--- src/rtl/led_cmd_rx.sv ---
// UART command receiver: frames of A5, idx, val set per-LED brightness bytes.
// Define LED_CMD_CHECKSUM_EN to require a fourth byte chk == idx ^ val.
module led_cmd_rx #(
    parameter int CLK_FREQ    = 25_000_000,
    parameter int BAUD        = 115200,
    parameter int TIMEOUT_CYC = 2_500_000
) (
    input  logic        clk,
    input  logic        rst_n,
    input  logic        rx,
    output logic [63:0] bright,
    output logic        upd,
    output logic [3:0]  upd_idx,
    output logic        err
);

    localparam int DIV = CLK_FREQ / BAUD;
    localparam int CW  = $clog2(DIV + 1);
    localparam int TW  = $clog2(TIMEOUT_CYC + 1);
    localparam logic [CW-1:0] FULL_M1 = CW'(DIV - 1);
    localparam logic [CW-1:0] HALF_M1 = CW'(DIV / 2 - 1);
    localparam logic [TW-1:0] TMO_M1  = TW'(TIMEOUT_CYC - 1);

    typedef enum logic [1:0] {U_IDLE, U_START, U_DATA, U_STOP} ustate_e;
    typedef enum logic [1:0] {
        P_HDR, P_IDX, P_VAL
`ifdef LED_CMD_CHECKSUM_EN
        , P_CHK
`endif
    } pstate_e;

    logic [1:0]    sync_q, sync_d;
    logic [1:0]    warm_q, warm_d;
    logic          line_hi_q, line_hi_d;
    ustate_e       us_q, us_d;
    logic [CW-1:0] cnt_q, cnt_d;
    logic [2:0]    bit_q, bit_d;
    logic [7:0]    sh_q, sh_d;
    pstate_e       ps_q, ps_d;
    logic [7:0]    idx_q, idx_d;
    logic [TW-1:0] tmo_q, tmo_d;
    logic [63:0]   bright_q, bright_d;
    logic          upd_q, upd_d;
    logic [3:0]    upd_idx_q, upd_idx_d;
    logic          err_q, err_d;
`ifdef LED_CMD_CHECKSUM_EN
    logic [7:0]    val_q, val_d;
`endif

    logic       rx_s, warm_done, byte_vld, frm_err, done, idx_ok, frame_ok;
    logic [7:0] wval;

    assign rx_s      = sync_q[1];
    assign warm_done = (warm_q == 2'd2);
    assign idx_ok    = (idx_q[7:3] == 5'd0) || (idx_q == 8'hFF);

    // Line must be seen high (after the synchronizer holds real samples)
    // before a low level counts as a start bit.
    always_comb begin
        sync_d    = {sync_q[0], rx};
        warm_d    = warm_done ? warm_q : warm_q + 2'd1;
        line_hi_d = line_hi_q;
        us_d      = us_q;
        cnt_d     = cnt_q + CW'(1);
        bit_d     = bit_q;
        sh_d      = sh_q;
        byte_vld  = 1'b0;
        frm_err   = 1'b0;
        unique case (us_q)
            U_IDLE: begin
                cnt_d = '0;
                if (warm_done && rx_s) line_hi_d = 1'b1;
                if (line_hi_q && !rx_s) begin
                    us_d      = U_START;
                    line_hi_d = 1'b0;
                end
            end
            U_START: begin
                if (cnt_q == HALF_M1) begin
                    cnt_d = '0;
                    bit_d = '0;
                    us_d  = rx_s ? U_IDLE : U_DATA;
                end
            end
            U_DATA: begin
                if (cnt_q == FULL_M1) begin
                    cnt_d = '0;
                    sh_d  = {rx_s, sh_q[7:1]};
                    bit_d = bit_q + 3'd1;
                    if (bit_q == 3'd7) us_d = U_STOP;
                end
            end
            U_STOP: begin
                if (cnt_q == FULL_M1) begin
                    cnt_d    = '0;
                    us_d     = U_IDLE;
                    byte_vld = rx_s;
                    frm_err  = !rx_s;
                end
            end
            default: us_d = U_IDLE;
        endcase
    end

    always_comb begin
        ps_d      = ps_q;
        idx_d     = idx_q;
        tmo_d     = '0;
        bright_d  = bright_q;
        upd_d     = 1'b0;
        upd_idx_d = upd_idx_q;
        err_d     = 1'b0;
        done      = 1'b0;
        wval      = sh_q;
        frame_ok  = idx_ok;
`ifdef LED_CMD_CHECKSUM_EN
        val_d     = val_q;
`endif
        if (frm_err) begin
            ps_d  = P_HDR;
            err_d = 1'b1;
        end else begin
            unique case (ps_q)
                P_HDR: if (byte_vld && sh_q == 8'hA5) ps_d = P_IDX;
                P_IDX: begin
                    if (byte_vld) begin
                        idx_d = sh_q;
                        ps_d  = P_VAL;
                    end
                end
`ifdef LED_CMD_CHECKSUM_EN
                P_VAL: begin
                    if (byte_vld) begin
                        val_d = sh_q;
                        ps_d  = P_CHK;
                    end
                end
                P_CHK: begin
                    if (byte_vld) begin
                        done     = 1'b1;
                        wval     = val_q;
                        frame_ok = idx_ok && (sh_q == (idx_q ^ val_q));
                        ps_d     = P_HDR;
                    end
                end
`else
                P_VAL: begin
                    if (byte_vld) begin
                        done = 1'b1;
                        ps_d = P_HDR;
                    end
                end
`endif
                default: ps_d = P_HDR;
            endcase
            if (ps_q != P_HDR && !byte_vld) begin
                if (tmo_q == TMO_M1) begin
                    ps_d  = P_HDR;
                    err_d = 1'b1;
                end else begin
                    tmo_d = tmo_q + TW'(1);
                end
            end
        end
        if (done) begin
            if (!frame_ok) begin
                err_d = 1'b1;
            end else if (idx_q == 8'hFF) begin
                upd_d     = 1'b1;
                bright_d  = {8{wval}};
                upd_idx_d = 4'd8;
            end else begin
                upd_d     = 1'b1;
                bright_d[{idx_q[2:0], 3'b000} +: 8] = wval;
                upd_idx_d = {1'b0, idx_q[2:0]};
            end
        end
    end

    always_ff @(posedge clk or negedge rst_n) begin
        if (!rst_n) begin
            sync_q    <= 2'b11;
            warm_q    <= '0;
            line_hi_q <= 1'b0;
            us_q      <= U_IDLE;
            cnt_q     <= '0;
            bit_q     <= '0;
            sh_q      <= '0;
            ps_q      <= P_HDR;
            idx_q     <= '0;
            tmo_q     <= '0;
            bright_q  <= '0;
            upd_q     <= 1'b0;
            upd_idx_q <= '0;
            err_q     <= 1'b0;
`ifdef LED_CMD_CHECKSUM_EN
            val_q     <= '0;
`endif
        end else begin
            sync_q    <= sync_d;
            warm_q    <= warm_d;
            line_hi_q <= line_hi_d;
            us_q      <= us_d;
            cnt_q     <= cnt_d;
            bit_q     <= bit_d;
            sh_q      <= sh_d;
            ps_q      <= ps_d;
            idx_q     <= idx_d;
            tmo_q     <= tmo_d;
            bright_q  <= bright_d;
            upd_q     <= upd_d;
            upd_idx_q <= upd_idx_d;
            err_q     <= err_d;
`ifdef LED_CMD_CHECKSUM_EN
            val_q     <= val_d;
`endif
        end
    end

    assign bright  = bright_q;
    assign upd     = upd_q;
    assign upd_idx = upd_idx_q;
    assign err     = err_q;

endmodule

--- config.mk ---
export PLATFORM = ihp-sg13g2
export DESIGN_NAME = led_cmd_rx
export DESIGN_NICKNAME = d
export VERILOG_FILES = /design/src/rtl/led_cmd_rx.sv
export SDC_FILE = /design/constraint.sdc
export NUM_CORES = 1
export LEC_CHECK = 0
export ABC_AREA = 1
export BUFFER_PORTS_ARGS = -buffer_cell sg13g2_buf_2
export CAP_MARGIN = 15
export CELL_PAD_IN_SITES_DETAIL_PLACEMENT = 1
export CELL_PAD_IN_SITES_GLOBAL_PLACEMENT = 2
export CORE_ASPECT_RATIO = 0.5
export CORE_UTILIZATION = 41
export DETAILED_ROUTE_END_ITERATION = 8
export HOLD_SLACK_MARGIN = 0.1
export PLACE_DENSITY = 0.9
export SLEW_MARGIN = 20
export SYNTH_ARGS = -nofsm -noshare
export SYNTH_HDL_FRONTEND = slang
export SYNTH_SLANG_ARGS = --single-unit
--- constraint.sdc ---
create_clock -name clk -period 2.9 [get_ports clk]
set_clock_uncertainty 0.1 [all_clocks]
set_input_delay 0.145 -clock clk [delete_from_list [all_inputs] [get_ports clk]]
set_output_delay 0.145 -clock clk [all_outputs]
set_load 0.01 [all_outputs]
# Yosys cells after proc, flatten, opt, wreduce, memory -nomap -nowiden

Index checks and enable logic that the tools add are counted.

Bits in registers: 128
Bits of input ports: 3
Output and inout port bits: 70
Word-level logic and storage cells: 101

$add $sub $neg: 5
Equality and inequality tests: 17
Shift-type cells: 2
Multiplexer cells: 42
Bitwise gates (word level): 1
Reductions and logical operators: 20

Operators with widths:

| operator                                             | count |
|---|---|
| two-way mux 22 bit                                   | 3 |
| bitwise mux 64 bit                                   | 1 |
| two-way mux 64 bit                                   | 1 |
| variable shift 8 x 8 -> 64 bit, first input constant | 1 |
| indexed part select 8 x 8 -> 64 bit                  | 1 |
| == test 8 bit, second input constant                 | 3 |
| two-way mux 2 bit                                    | 12 |
| one-hot mux 8 bit (3 select lines)                   | 1 |
| adder 22 x 1 -> 22 bit, second input constant        | 1 |
| == test 22 bit, second input constant                | 1 |
| two-way mux 1 bit                                    | 16 |
| two-way mux 8 bit                                    | 2 |
| inequality test 2 bit, second input constant         | 5 |
| adder 8 x 1 -> 8 bit, second input constant          | 1 |
| == test 2 bit, second input constant                 | 4 |
| == test 8 x 7 -> 1 bit, second input constant        | 1 |
| negator 6 -> 8 bit                                   | 1 |
| one-hot mux 2 bit (4 select lines)                   | 1 |
| two-way mux 3 bit                                    | 2 |
| one-hot mux 2 bit (3 select lines)                   | 1 |
| one-hot mux 3 bit (2 select lines)                   | 1 |
| AND reduction 2 bit                                  | 3 |
| AND reduction 3 bit                                  | 2 |
| nonzero test 2 bit                                   | 3 |
| 13 further kinds                                     | 19 |

# Longest topological paths before layout

Gate-level depths: netlist of the first run.

Depth in word-level cells: 9
Mapped depth: 15
Mapped depth without buffers: 12

# Worst setup path after synthesis of the first run

No wires, ideal clock.

Path kind: register to register
From: register tmo_q[0]
To: register tmo_q[21]
Library setup time: 0.119 ns
Arrival: 1.442 ns
Data required time: 2.681 ns
Slack: 1.239 ns
Cell stages (with the launch flop): 12
Cell sequence: dfrbpq_1 nand2_2 nor3_2 nand4_1 nor3_2 nand4_1 nor3_2 nand3_1 nor3_2 nand2_2 nand2_2 nor2b_2

Word-level cells in the longest chain between the ends: 4
Elaborated cells between the ends (all ways): 5
Classes of those cells: 1 x add/sub; 1 x eq/ne; 3 x mux

Ends and longest elaborated chain:

| item                                                            | line     | source |
|---|---|---|
| start, declared                                                 | 41       | `logic [TW-1:0] tmo_q, tmo_d;` |
| start signal, assigned                                          | 209      | `tmo_q <= tmo_d;` |
| adder 22 x 1 -> 22 bit / == test 22 bit (equally long branches) | 161, 157 |  |
| two-way mux 22 bit *                                            | 157      | `if (tmo_q == TMO_M1) begin` |
| two-way mux 22 bit *                                            | 156      | `if (ps_q != P_HDR && !byte_vld) begin` |
| two-way mux 22 bit *                                            | 119      | `if (frm_err) begin` |
| via tmo_d[21]                                                   | 41       |  |

The timed path passes the listed nets; every way through them passes the cells marked *.
A chain may end at the register's enable or synchronous reset.

# Worst setup path after layout of the first run

From: register cnt_q[7]
To: register bright_q[49] (netlist: bright[49])

Word-level cells in the longest chain between the ends: 7
Elaborated cells between the ends (all ways): 9
Classes of those cells: 1 x eq/ne; 7 x mux; 1 x reduce/logical

Ends and longest elaborated chain:

| item                                   | line | source |
|---|---|---|
| start, declared                        | 36   | `logic [CW-1:0] cnt_q, cnt_d;` |
| start signal, assigned                 | 204  | `cnt_q <= cnt_d;` |
| == test 8 bit *                        | 94   | `if (cnt_q == FULL_M1) begin` |
| two-way mux 1 bit                      | 94   |  |
| two-way mux 1 bit                      | 69   | `unique case (us_q)` |
| two-way mux 1 bit                      | 148  | `if (byte_vld) begin` |
| two-way mux 1 bit                      | 123  | `unique case (ps_q)` |
| two-way mux 1 bit *                    | 119  |  |
| AND reduction 2 bit (no source line) * | -    |  |
| end signal, assigned                   | 210  | `bright_q <= bright_d;` |
| end, declared                          | 42   | `logic [63:0] bright_q, bright_d;` |

Mark *: on every way between the ends. The rest lies on a longest branch, timed or not.

==> results of run 1 <==
[flip-flops by register name (all words and copies together) (netlist names)]
signal     flops
ps_q           2
warm_q         2
us_q           2
cnt_q          8
idx_q          8
sh_q           8
err            1
line_hi_q      1
tmo_q         22
sync_q         2
upd            1
bright        64
bit_q          3
upd_idx        4
[Yosys cell counts, types with 2 or more instances]
cell,instances
nand2b_1,6
nor2b_1,5
nor3_1,30
a21o_1,2
nand2_1,136
nor4_1,8
nand2_2,4
nand4_1,5
nor2_1,49
buf_2,8
a22oi_1,3
and3_1,2
o21ai_1,88
nand3_1,6
nor3_2,5
xnor2_1,2
inv_1,58
dfrbpq_1,128
nand3b_1,2
buf_1,8
a21oi_1,7
[critical path, cell delays in order (launching register included)]
cell and delay [ns]:
dfrbpq_1 0.20, nand2_1 0.07, nor3_1 0.09, and3_1 0.15, inv_1 0.07, nor3_2 0.13
nand2_1 0.10, nor2_1 0.18, nand2_1 0.10, buf_1 0.16, nor4_1 0.14, nor2b_1 0.07
buf_1 0.14, buf_1 0.16, o21ai_1 0.12
[path summary, 6_finish.rpt]
path,cells after the start,end,startpoint,slack [ns]
worst max-delay path,14,bright[49],cnt_q[7],0.79
worst min-delay path,3,sync_q[0],rx,0.15
worst max register to register,14,bright[49],cnt_q[7],0.79
worst min register to register,1,warm_q[0],warm_q[0],0.17
max in group asynchronous,6,tmo_q[1],rst_n,1.60
min in group asynchronous,2,bright[7],rst_n,0.27
[through the flow]
stage               hold WS [ns]  instance area [µm²]  utilization  setup slack (ns)
detailed placement        0.0911                10600        0.460             0.762
finish                     0.148                12200        0.527             0.787
floorplan                 0.0836                 9830            -              1.24
global route               0.147                12200        0.527             0.494
global placement          0.0904                10600        0.460             0.894
CTS                        0.138                12200        0.527             0.750
[final cells by class]
class,count,area share
timing repair buffer,116,0.0820
sequential,128,0.515
inverter,58,0.0259
clock buffer,49,0.123
multi-input combinational,365,0.254
[power by group]
part	internal [mW]	switching (mW)
logic	0.0423	0.0902
clock network	1.63	0.653
registers	2.45	0.0220
[per-layer routing]
layer   vias to the layer above  part of all wire
Metal1                     2252                 -
Metal2                     1995              0.57
Metal3                       25              0.42
Metal4                        0            0.0062
Metal5                        -                 0
[cells in the final DEF (no fill, tap or decap), types with 3 or more instances in the layout]
cell,n
nand2_2,4
nor2_1,49
nor2b_1,5
inv_1,58
nand3_1,6
buf_2,72
dfrbpq_1,128
nand4_1,5
nand2_1,136
nand2b_1,6
nor3_2,5
a22oi_1,3
nor3_1,30
dlygate4sd3_1,3
buf_8,33
buf_1,41
nor4_1,8
buf_16,16
a21oi_1,7
o21ai_1,88
[cells by family after synthesis]
| family | count (synthesis) | share of synthesized area |
|---|---|---|
| buf+inv | 75 | 0.0469 |
| flops | 128 | 0.638 |
| compound gates | 100 | 0.0936 |
| simple gates | 262 | 0.217 |
| xor+xnor | 3 | 0.00443 |
[timing repair]
action | CTS | global route
resized for setup | 0 | 0
hold buffers | 3 | 0
endpoints found under the hold margin | 11 | 0
==> flow_metrics.py, run 1 <==
metrics = {
    "routing": {
        "drt_iter0_markers": 163,
        "drtPass1Iterations": 4,
        "wl_metal2_um": 11200,
        "routed_via_density": 5.97,
        "drt-total-wl_um": 19600,
        "postRouteAntennaNets": 0,
        "metal3WireLength_um": 8330,
        "post-route-drc-count": 0,
        "route.vias.total": 4272,
        "metal4_wirelength_um": 122,
        "wire_per_inst_um": 27.4,
    },
    "placed_design": {
        "placed_cells": 664,
        "routabilityCongestion": 0.453,
        "hpwl_um": 13900,
        "port_buffers": 72,
    },
    "synthesis": {
        "synth_seq_cells": 128,
        "syn_inst": 568,
        "synth_top_area_share": 0.638,
        "synth-main-ff-cell": "dfrbpq_1",
        "syn_nets": 571,
        "synthTopCellsByArea": "dfrbpq_1 64%, nand2_1 10%, o21ai_1 8.1%",
        "syn_area_mm2": 0.00983,
        "synth_top_cell_by_area": "dfrbpq_1",
        "synth_warnings": 1,
        "yosysUniqueCellTypes": 27,
        "ys_seq_area_frac": 0.638,
        "avgSynthCellArea_um2": 17.3,
    },
    "grt": {
        "antenna_found_initial": 0,
        "grt_use_metal4": 0,
        "gr-usage-all-layers": 0.0731,
        "grt_pass1_vias": 4660,
        "grt_overflow_total": 0,
        "busiest_layer": "Metal2",
        "grt.metal2_usage": 0.188,
        "grt_max_degree": 17,
        "grt_pass1_wl_um": 31600,
        "grtUsagemetal3": 0.113,
    },
    "timing": {
        "hold_violations": 0,
        "maxSlewViolCount": 0,
        "setup_viol": 0,
        "rsz0062_at_grt": "false",
        "worst_slew_pin_slew_ns": 0.358,
        "setup_tns_ns": 0,
        "clock.fmax_ghz": 0.473,
        "fin_crit_sh": 0.729,
        "period_needed_ns": 2.11,
        "maxSlewHeadroom": 0.857,
        "drv_fanout": 1,
    },
    "cells_and_area": {
        "n_antenna_cell": 0,
        "drive_gt1_frac": 0.184,
        "multi_input_area_mm2": 0.00310,
        "area_growth_pct": 24.0,
        "fin_cells": 716,
        "seqCellArea_mm2": 0.00627,
        "n_fill_cell": 1484,
        "fin_nets": 721,
    },
    "setup_path": {
        "cp-start-kind": "flop",
        "arrival_ns": 2.25,
        "endpoint_kind": "flop",
        "crit_required_ns": 3.03,
        "crit_fanout": 8,
        "worstSetupPathType": "reg2reg",
    },
    "hold_path": {
        "hp-class": "in2reg",
    },
    "clocking": {
        "h-tree-depth": 5,
        "tritoncts": "done",
        "numCtsBuffers": 49,
        "clockBufferDepth": 3,
        "clkSinkCount": 128,
        "postCtsSetupBuffers": 0,
        "clk_pin_slew_ns": 0.02,
        "clockRootBuffer": "buf_8",
        "clock_latency_ns": 0.37,
    },
    "floorplan": {
        "dieArea_mm2": 0.0367,
        "start_util": 0.425,
        "coreArea_mm2": 0.0231,
        "tap_cells": 0,
        "io_pins": 73,
        "rows": 28,
        "chipWidth_um": 254,
        "die_y_um": 144,
    },
    "power_and_ir_drop": {
        "powerDensity_mw_per_mm2": 401,
        "p_total_mw": 4.89,
        "leakage_nw": 698,
        "vdd_drop_max_mv": 9.42,
    },
    "status": {
        "status": "finished, violations left",
        "failed_checks": "max-fanout violations",
    },
    "job": {
        "drv_cap": 0,
    },
}
Power figures use the tool's default switching activity.
==> run 2, diff against run 1 <==
--- a/config.mk
+++ b/config.mk
@@ -5,16 +5,16 @@
 export SDC_FILE = /design/constraint.sdc
 export NUM_CORES = 1
 export LEC_CHECK = 0
-export ABC_AREA = 1
+export ABC_AREA = 0
 export BUFFER_PORTS_ARGS = -buffer_cell sg13g2_buf_2
 export CAP_MARGIN = 15
 export CELL_PAD_IN_SITES_DETAIL_PLACEMENT = 1
 export CELL_PAD_IN_SITES_GLOBAL_PLACEMENT = 2
 export CORE_ASPECT_RATIO = 0.5
-export CORE_UTILIZATION = 41
+export CORE_UTILIZATION = 37
 export DETAILED_ROUTE_END_ITERATION = 8
 export HOLD_SLACK_MARGIN = 0.1
-export PLACE_DENSITY = 0.9
+export PLACE_DENSITY = 0.81
 export SLEW_MARGIN = 20
 export SYNTH_ARGS = -nofsm -noshare
 export SYNTH_HDL_FRONTEND = slang
==> constraint.sdc (replaced) <==
create_clock -name clk -period 1.7 [get_ports clk]
set_clock_uncertainty 0.1 [all_clocks]
set_input_delay 0.085 -clock clk [delete_from_list [all_inputs] [get_ports clk]]
set_output_delay 0.085 -clock clk [all_outputs]
set_load 0.01 [all_outputs]
==> flow_metrics.py, run 2 <==
metrics = {
    "cells_and_area": {
        "fin_nets": 632,
        "n_antenna_cell": 0,
        "n_fill_cell": 1663,
        "area_growth_pct": 21.8,
        "layout_common_cells": "128 x dfrbpq_1, 82 x buf_2, 78 x mux2_1",
        "postLayoutCoreUtil": 0.472,
        "layout_commonest_cell": "dfrbpq_1",
        "drive_gt1_frac": 0.223,
        "largest_reg_flops": 64,
        "fin_cells": 627,
    },
    "synthesis": {
        "syn_nets": 487,
        "synth-main-ff-cell": "dfrbpq_1",
        "synth_commonest_cells": "128 x dfrbpq_1, 78 x mux2_1, 47 x nor2_1",
        "synth_top_area_share": 0.604,
        "avgSynthCellArea_um2": 21.4,
        "synth_seq_cells": 128,
        "synthTopCellsByArea": "dfrbpq_1 60%, mux2_1 14%, nor2_1 3.3%",
        "synth_warnings": 1,
        "synth_comb_area_leader": "simple AND/OR/NAND/NOR gates",
        "synth_xor_area_frac": 0.0406,
        "synth_compound_area_frac": 0.0292,
        "synth-simple-area-share": 0.149,
        "synth_most_common_cell": "dfrbpq_1",
        "syn_area_mm2": 0.0104,
        "ys_seq_area_frac": 0.604,
        "synth_top_cell_by_area": "dfrbpq_1",
        "syn_inst": 484,
        "synthMuxAreaShare": 0.136,
        "yosysUniqueCellTypes": 32,
    },
    "timing": {
        "fin_ws_ns": 0.114,
        "setup_viol": 0,
        "hold_violations": 0,
        "setup_tns_ns": 0,
        "maxSlewViolCount": 0,
        "drv_fanout": 1,
        "fin_crit_sh": 0.933,
        "period_needed_ns": 1.59,
        "clock.fmax_ghz": 0.630,
        "maxSlewHeadroom": 0.874,
        "worst_slew_pin_slew_ns": 0.316,
    },
    "floorplan": {
        "io_pins": 73,
        "die_y_um": 153,
        "dieArea_mm2": 0.0417,
        "tap_cells": 0,
        "rows": 30,
        "start_util": 0.388,
        "coreArea_mm2": 0.0268,
        "chipWidth_um": 272,
    },
    "routing": {
        "metal3WireLength_um": 8680,
        "postRouteAntennaNets": 0,
        "metal4_wirelength_um": 172,
        "route.vias.total": 3912,
        "routed_via_density": 6.24,
        "drt_iter0_markers": 107,
        "wl_metal2_um": 11400,
        "post-route-drc-count": 0,
        "top_layer": "Metal4",
        "wire_per_inst_um": 32.3,
        "drtPass1Iterations": 4,
        "drt-total-wl_um": 20200,
    },
    "setup_path": {
        "reg2reg_slack_ns": 0.11,
        "arrival_ns": 1.73,
        "worstSetupPathType": "reg2reg",
        "crit_required_ns": 1.85,
        "endpoint_kind": "flop",
        "r2r-start": "cnt_q[3]",
        "cp-start-kind": "flop",
        "worst_r2r_endpoint": "bright[52]",
        "reg2reg_depth": 8,
        "crit_fanout": 8,
    },
    "hold_path": {
        "hp-start": "warm_q[0]",
        "hold_end": "warm_q[0]",
        "hold_path_depth": 1,
        "hp-class": "reg2reg",
    },
    "placed_design": {
        "port_buffers": 72,
        "placed_cells": 572,
        "routabilityCongestion": 0.483,
        "hpwl_um": 14500,
        "pre_cts_ws_ns": 0.0471,
    },
    "clocking": {
        "h-tree-depth": 5,
        "clockRootBuffer": "buf_8",
        "numCtsBuffers": 49,
        "tritoncts": "done",
        "clock_latency_ns": 0.37,
        "clk_pin_slew_ns": 0.02,
        "clkSinkCount": 128,
        "clockBufferDepth": 3,
    },
    "power_and_ir_drop": {
        "powerDensity_mw_per_mm2": 660,
        "p_switching_mw": 1.28,
        "p_int_mw": 7.06,
        "seq_power_share": 0.509,
        "vdd_drop_max_mv": 11.5,
        "pwr-share-clk": 0.466,
        "p_total_mw": 8.34,
        "p_comb_frac": 0.025,
        "switching_share": 0.154,
        "leakage_nw": 927,
    },
    "status": {
        "failed_checks": "max-fanout violations",
        "status": "finished, violations left",
    },
    "grt": {
        "antenna_found_initial": 0,
        "grt_overflow_total": 0,
        "grt_max_degree": 17,
        "grt_pass1_wl_um": 32200,
        "grt_pass1_vias": 4465,
        "gr-usage-all-layers": 0.0664,
    },
    "job": {
        "drv_cap": 0,
    },
}
==> run 2: kinds of logic after synthesis <==
kind of cell    after synthesis
buf+inv                      45
simple gates                172
flops                       128
xor+xnor                     29
compound gates               32
mux                          78
==> run 2: layout make-up <==
class                           instances  area [µm²]  area share
Clock buffer                           49        1500       0.119
Inverter                               10        56.2     0.00445
Timing Repair Buffer                  129        1120      0.0887
Sequential cell                       128        6270       0.496
Multi-Input combinational cell        311        3690       0.292
==> run 2: layer usage <==
layer | track usage | up-vias
Metal1 | - | 2050
Metal2 | 0.164 | 1834
Metal3 | 0.107 | 28
Metal4 | 0 | 0
Metal5 | 0 | -
==> run 2: worst max path at each step <==
stage,cells past startpoint,startpoint,end,slack (ns)
finish,8,cnt_q[3],bright[52],0.11
global route,8,cnt_q[3],bright[30],-0.006
CTS,7,cnt_q[3],bright[28],0.05
detailed placement,7,cnt_q[3],bright[30],0.05
global placement,7,cnt_q[6],bright[62],0.1
floorplan,7,tmo_q[1],tmo_q[21],0.33
==> run 2: repair_timing <==
item	4_1_cts	5_1_grt
hold buffers	4	0
resized for setup	0	0
setup buffers	0	2
endpoints found under the hold margin	23	0
endpoints found under the setup margin	0	56
==> run 2: power by group through the flow <==
stage	clock network, mW	logic, mW	registers, mW
5_1_grt	4.08	0.241	4.25
4_1_cts	3.92	0.213	4.24
6_report	3.88	0.212	4.24
3_3_place_gp	0	0.200	4.27
3_5_place_dp	0	0.204	4.27
2_1_floorplan	0	0.150	4.25
==> run 2: critical path: stages (launching register included) <==
cell	delay (ns)
dfrbpq_1	0.21
nor2b_1	0.14
nand4_1	0.12
buf_2	0.12
buf_1	0.08
nor3_2	0.13
nand4_1	0.17
buf_1	0.22
mux2_1	0.18
==> run 2: stage by stage <==
step	cell area [µm²]	hold WS, ns
6_report	12600	0.171
5_1_grt	12600	0.193
4_1_cts	12600	0.176
3_5_place_dp	11100	0.0888
3_3_place_gp	11100	0.0857
2_1_floorplan	10400	0.0358
==> run 3, diff against run 2 <==
--- a/config.mk
+++ b/config.mk
@@ -5,16 +5,16 @@
 export SDC_FILE = /design/constraint.sdc
 export NUM_CORES = 1
 export LEC_CHECK = 0
-export ABC_AREA = 0
 export BUFFER_PORTS_ARGS = -buffer_cell sg13g2_buf_2
 export CAP_MARGIN = 15
-export CELL_PAD_IN_SITES_DETAIL_PLACEMENT = 1
+export CELL_PAD_IN_SITES_DETAIL_PLACEMENT = 2
 export CELL_PAD_IN_SITES_GLOBAL_PLACEMENT = 2
 export CORE_ASPECT_RATIO = 0.5
 export CORE_UTILIZATION = 37
 export DETAILED_ROUTE_END_ITERATION = 8
 export HOLD_SLACK_MARGIN = 0.1
 export PLACE_DENSITY = 0.81
+export SKIP_CTS_REPAIR_TIMING = 1
 export SLEW_MARGIN = 20
 export SYNTH_ARGS = -nofsm -noshare
 export SYNTH_HDL_FRONTEND = slang
==> flow_metrics.py, run 3 (same netlist as run 2, synthesis figures left out) <==
metrics = {
    "clocking": {
        "h-tree-depth": 5,
        "clk_pin_slew_ns": 0.02,
        "clockRootBuffer": "buf_8",
        "clock_latency_ns": 0.37,
        "clockBufferDepth": 3,
        "clkSinkCount": 128,
        "tritoncts": "done",
        "numCtsBuffers": 49,
    },
    "power_and_ir_drop": {
        "vdd_drop_max_mv": 8.93,
        "powerDensity_mw_per_mm2": 664,
        "leakage_nw": 968,
        "p_total_mw": 8.40,
    },
    "routing": {
        "metal3WireLength_um": 9250,
        "route.vias.total": 4040,
        "metal4_wirelength_um": 258,
        "drt_iter0_markers": 202,
        "drtPass1Iterations": 4,
        "wl_metal2_um": 12700,
        "routed_via_density": 6.45,
        "post-route-drc-count": 0,
        "drt-total-wl_um": 22200,
        "postRouteAntennaNets": 0,
        "top_layer": "Metal4",
        "wire_per_inst_um": 35.5,
    },
    "cells_and_area": {
        "drive_gt1_frac": 0.224,
        "postLayoutCoreUtil": 0.472,
        "area_growth_pct": 21.8,
        "layout_common_cells": "128 x dfrbpq_1, 81 x buf_2, 78 x mux2_1",
        "multi_input_area_mm2": 0.00369,
        "largest_reg_flops": 64,
        "layout_commonest_cell": "dfrbpq_1",
        "n_fill_cell": 1591,
        "fin_nets": 631,
        "n_antenna_cell": 0,
        "seqCellArea_mm2": 0.00627,
    },
    "floorplan": {
        "tap_cells": 0,
        "die_y_um": 153,
        "rows": 30,
        "start_util": 0.388,
        "dieArea_mm2": 0.0417,
        "chipWidth_um": 272,
        "coreArea_mm2": 0.0268,
        "io_pins": 73,
    },
    "hold_path": {
        "hp-class": "reg2reg",
    },
    "timing": {
        "clock.fmax_ghz": 0.615,
        "setup_viol": 0,
        "hold_violations": 0,
        "maxSlewViolCount": 0,
        "worst_slew_pin_slew_ns": 0.329,
        "fin_hold_ws_ns": 0.177,
        "drv_fanout": 1,
        "maxSlewHeadroom": 0.869,
        "fin_crit_sh": 0.956,
        "period_needed_ns": 1.63,
    },
    "grt": {
        "gr-usage-all-layers": 0.0720,
        "grt_pass1_vias": 4534,
        "grt_pass1_wl_um": 34600,
        "antenna_found_initial": 0,
        "grt_max_degree": 17,
        "grt_overflow_total": 0,
    },
    "setup_path": {
        "cp_num_buf_inv": 2,
        "crit_top_cell": "nand4_1",
        "path_cells": "nor2b_1, nand4_1, buf_1, nor3_2, nand4_1, buf_2, mux2_1",
        "max_stage_delay_ns": 0.23,
        "crit_required_ns": 1.84,
        "arrival_ns": 1.77,
        "critPathTopFamily": "simple AND/OR/NAND/NOR gates",
        "cp-start-kind": "flop",
        "crit_fanout": 8,
        "worstSetupPathType": "reg2reg",
        "endpoint_kind": "flop",
        "cpMaxStageDelayCell": "nand4_1",
    },
    "status": {
        "status": "finished, violations left",
        "failed_checks": "max-fanout violations",
    },
    "placed_design": {
        "routabilityCongestion": 0.483,
        "port_buffers": 72,
        "hpwl_um": 15500,
    },
    "job": {
        "drv_cap": 0,
    },
}
[run 3: changes by cell type in the layout (fill, tap and decap cells not counted)]
cell,delta
buf_2,-1
buf_4,+1
buf_1,-1
[run 3: through the flow]
stage	setup TNS [ns]	worst slack, ns	instance area (µm²)	std cells
after detailed placement	0	0.0584	11100	572
after global placement	0	0.0999	11100	572
after global routing	-0.207	-0.0313	12600	626
after floorplan	0	0.331	10400	484
after CTS	0	0.0371	12600	621
final	0	0.0740	12600	626
[run 3: where the power goes]
group | switching [mW] | internal (mW)
sequential | 0.0575 | 4.19
combinational | 0.138 | 0.0873
clock | 1.14 | 2.78
[run 3: metal layers]
layer	vias to the layer above	track usage
Metal3	32	0.111
Metal2	1972	0.184
Metal4	0	0
Metal1	2036	-
Metal5	-	0
[run 3: cell type report]
| type | instances | share of cell area |
|---|---|---|
| Multi-Input combinational cell | 311 | 0.292 |
| Timing Repair Buffer | 128 | 0.0886 |
| Sequential cell | 128 | 0.496 |
| Clock buffer | 49 | 0.119 |
| Inverter | 10 | 0.00445 |
[run 3: path summary, 6_finish.rpt]
check | start | endpoint | slack (ns) | cells past startpoint
max | cnt_q[3] | bright[52] | 0.07 | 7
min | warm_q[0] | warm_q[0] | 0.18 | 1
max reg2reg | cnt_q[3] | bright[52] | 0.07 | 7
min reg2reg | warm_q[0] | warm_q[0] | 0.18 | 1
max in group asynchronous | rst_n | bright[54] | 0.65 | 5
min in group asynchronous | rst_n | warm_q[0] | 0.23 | 2
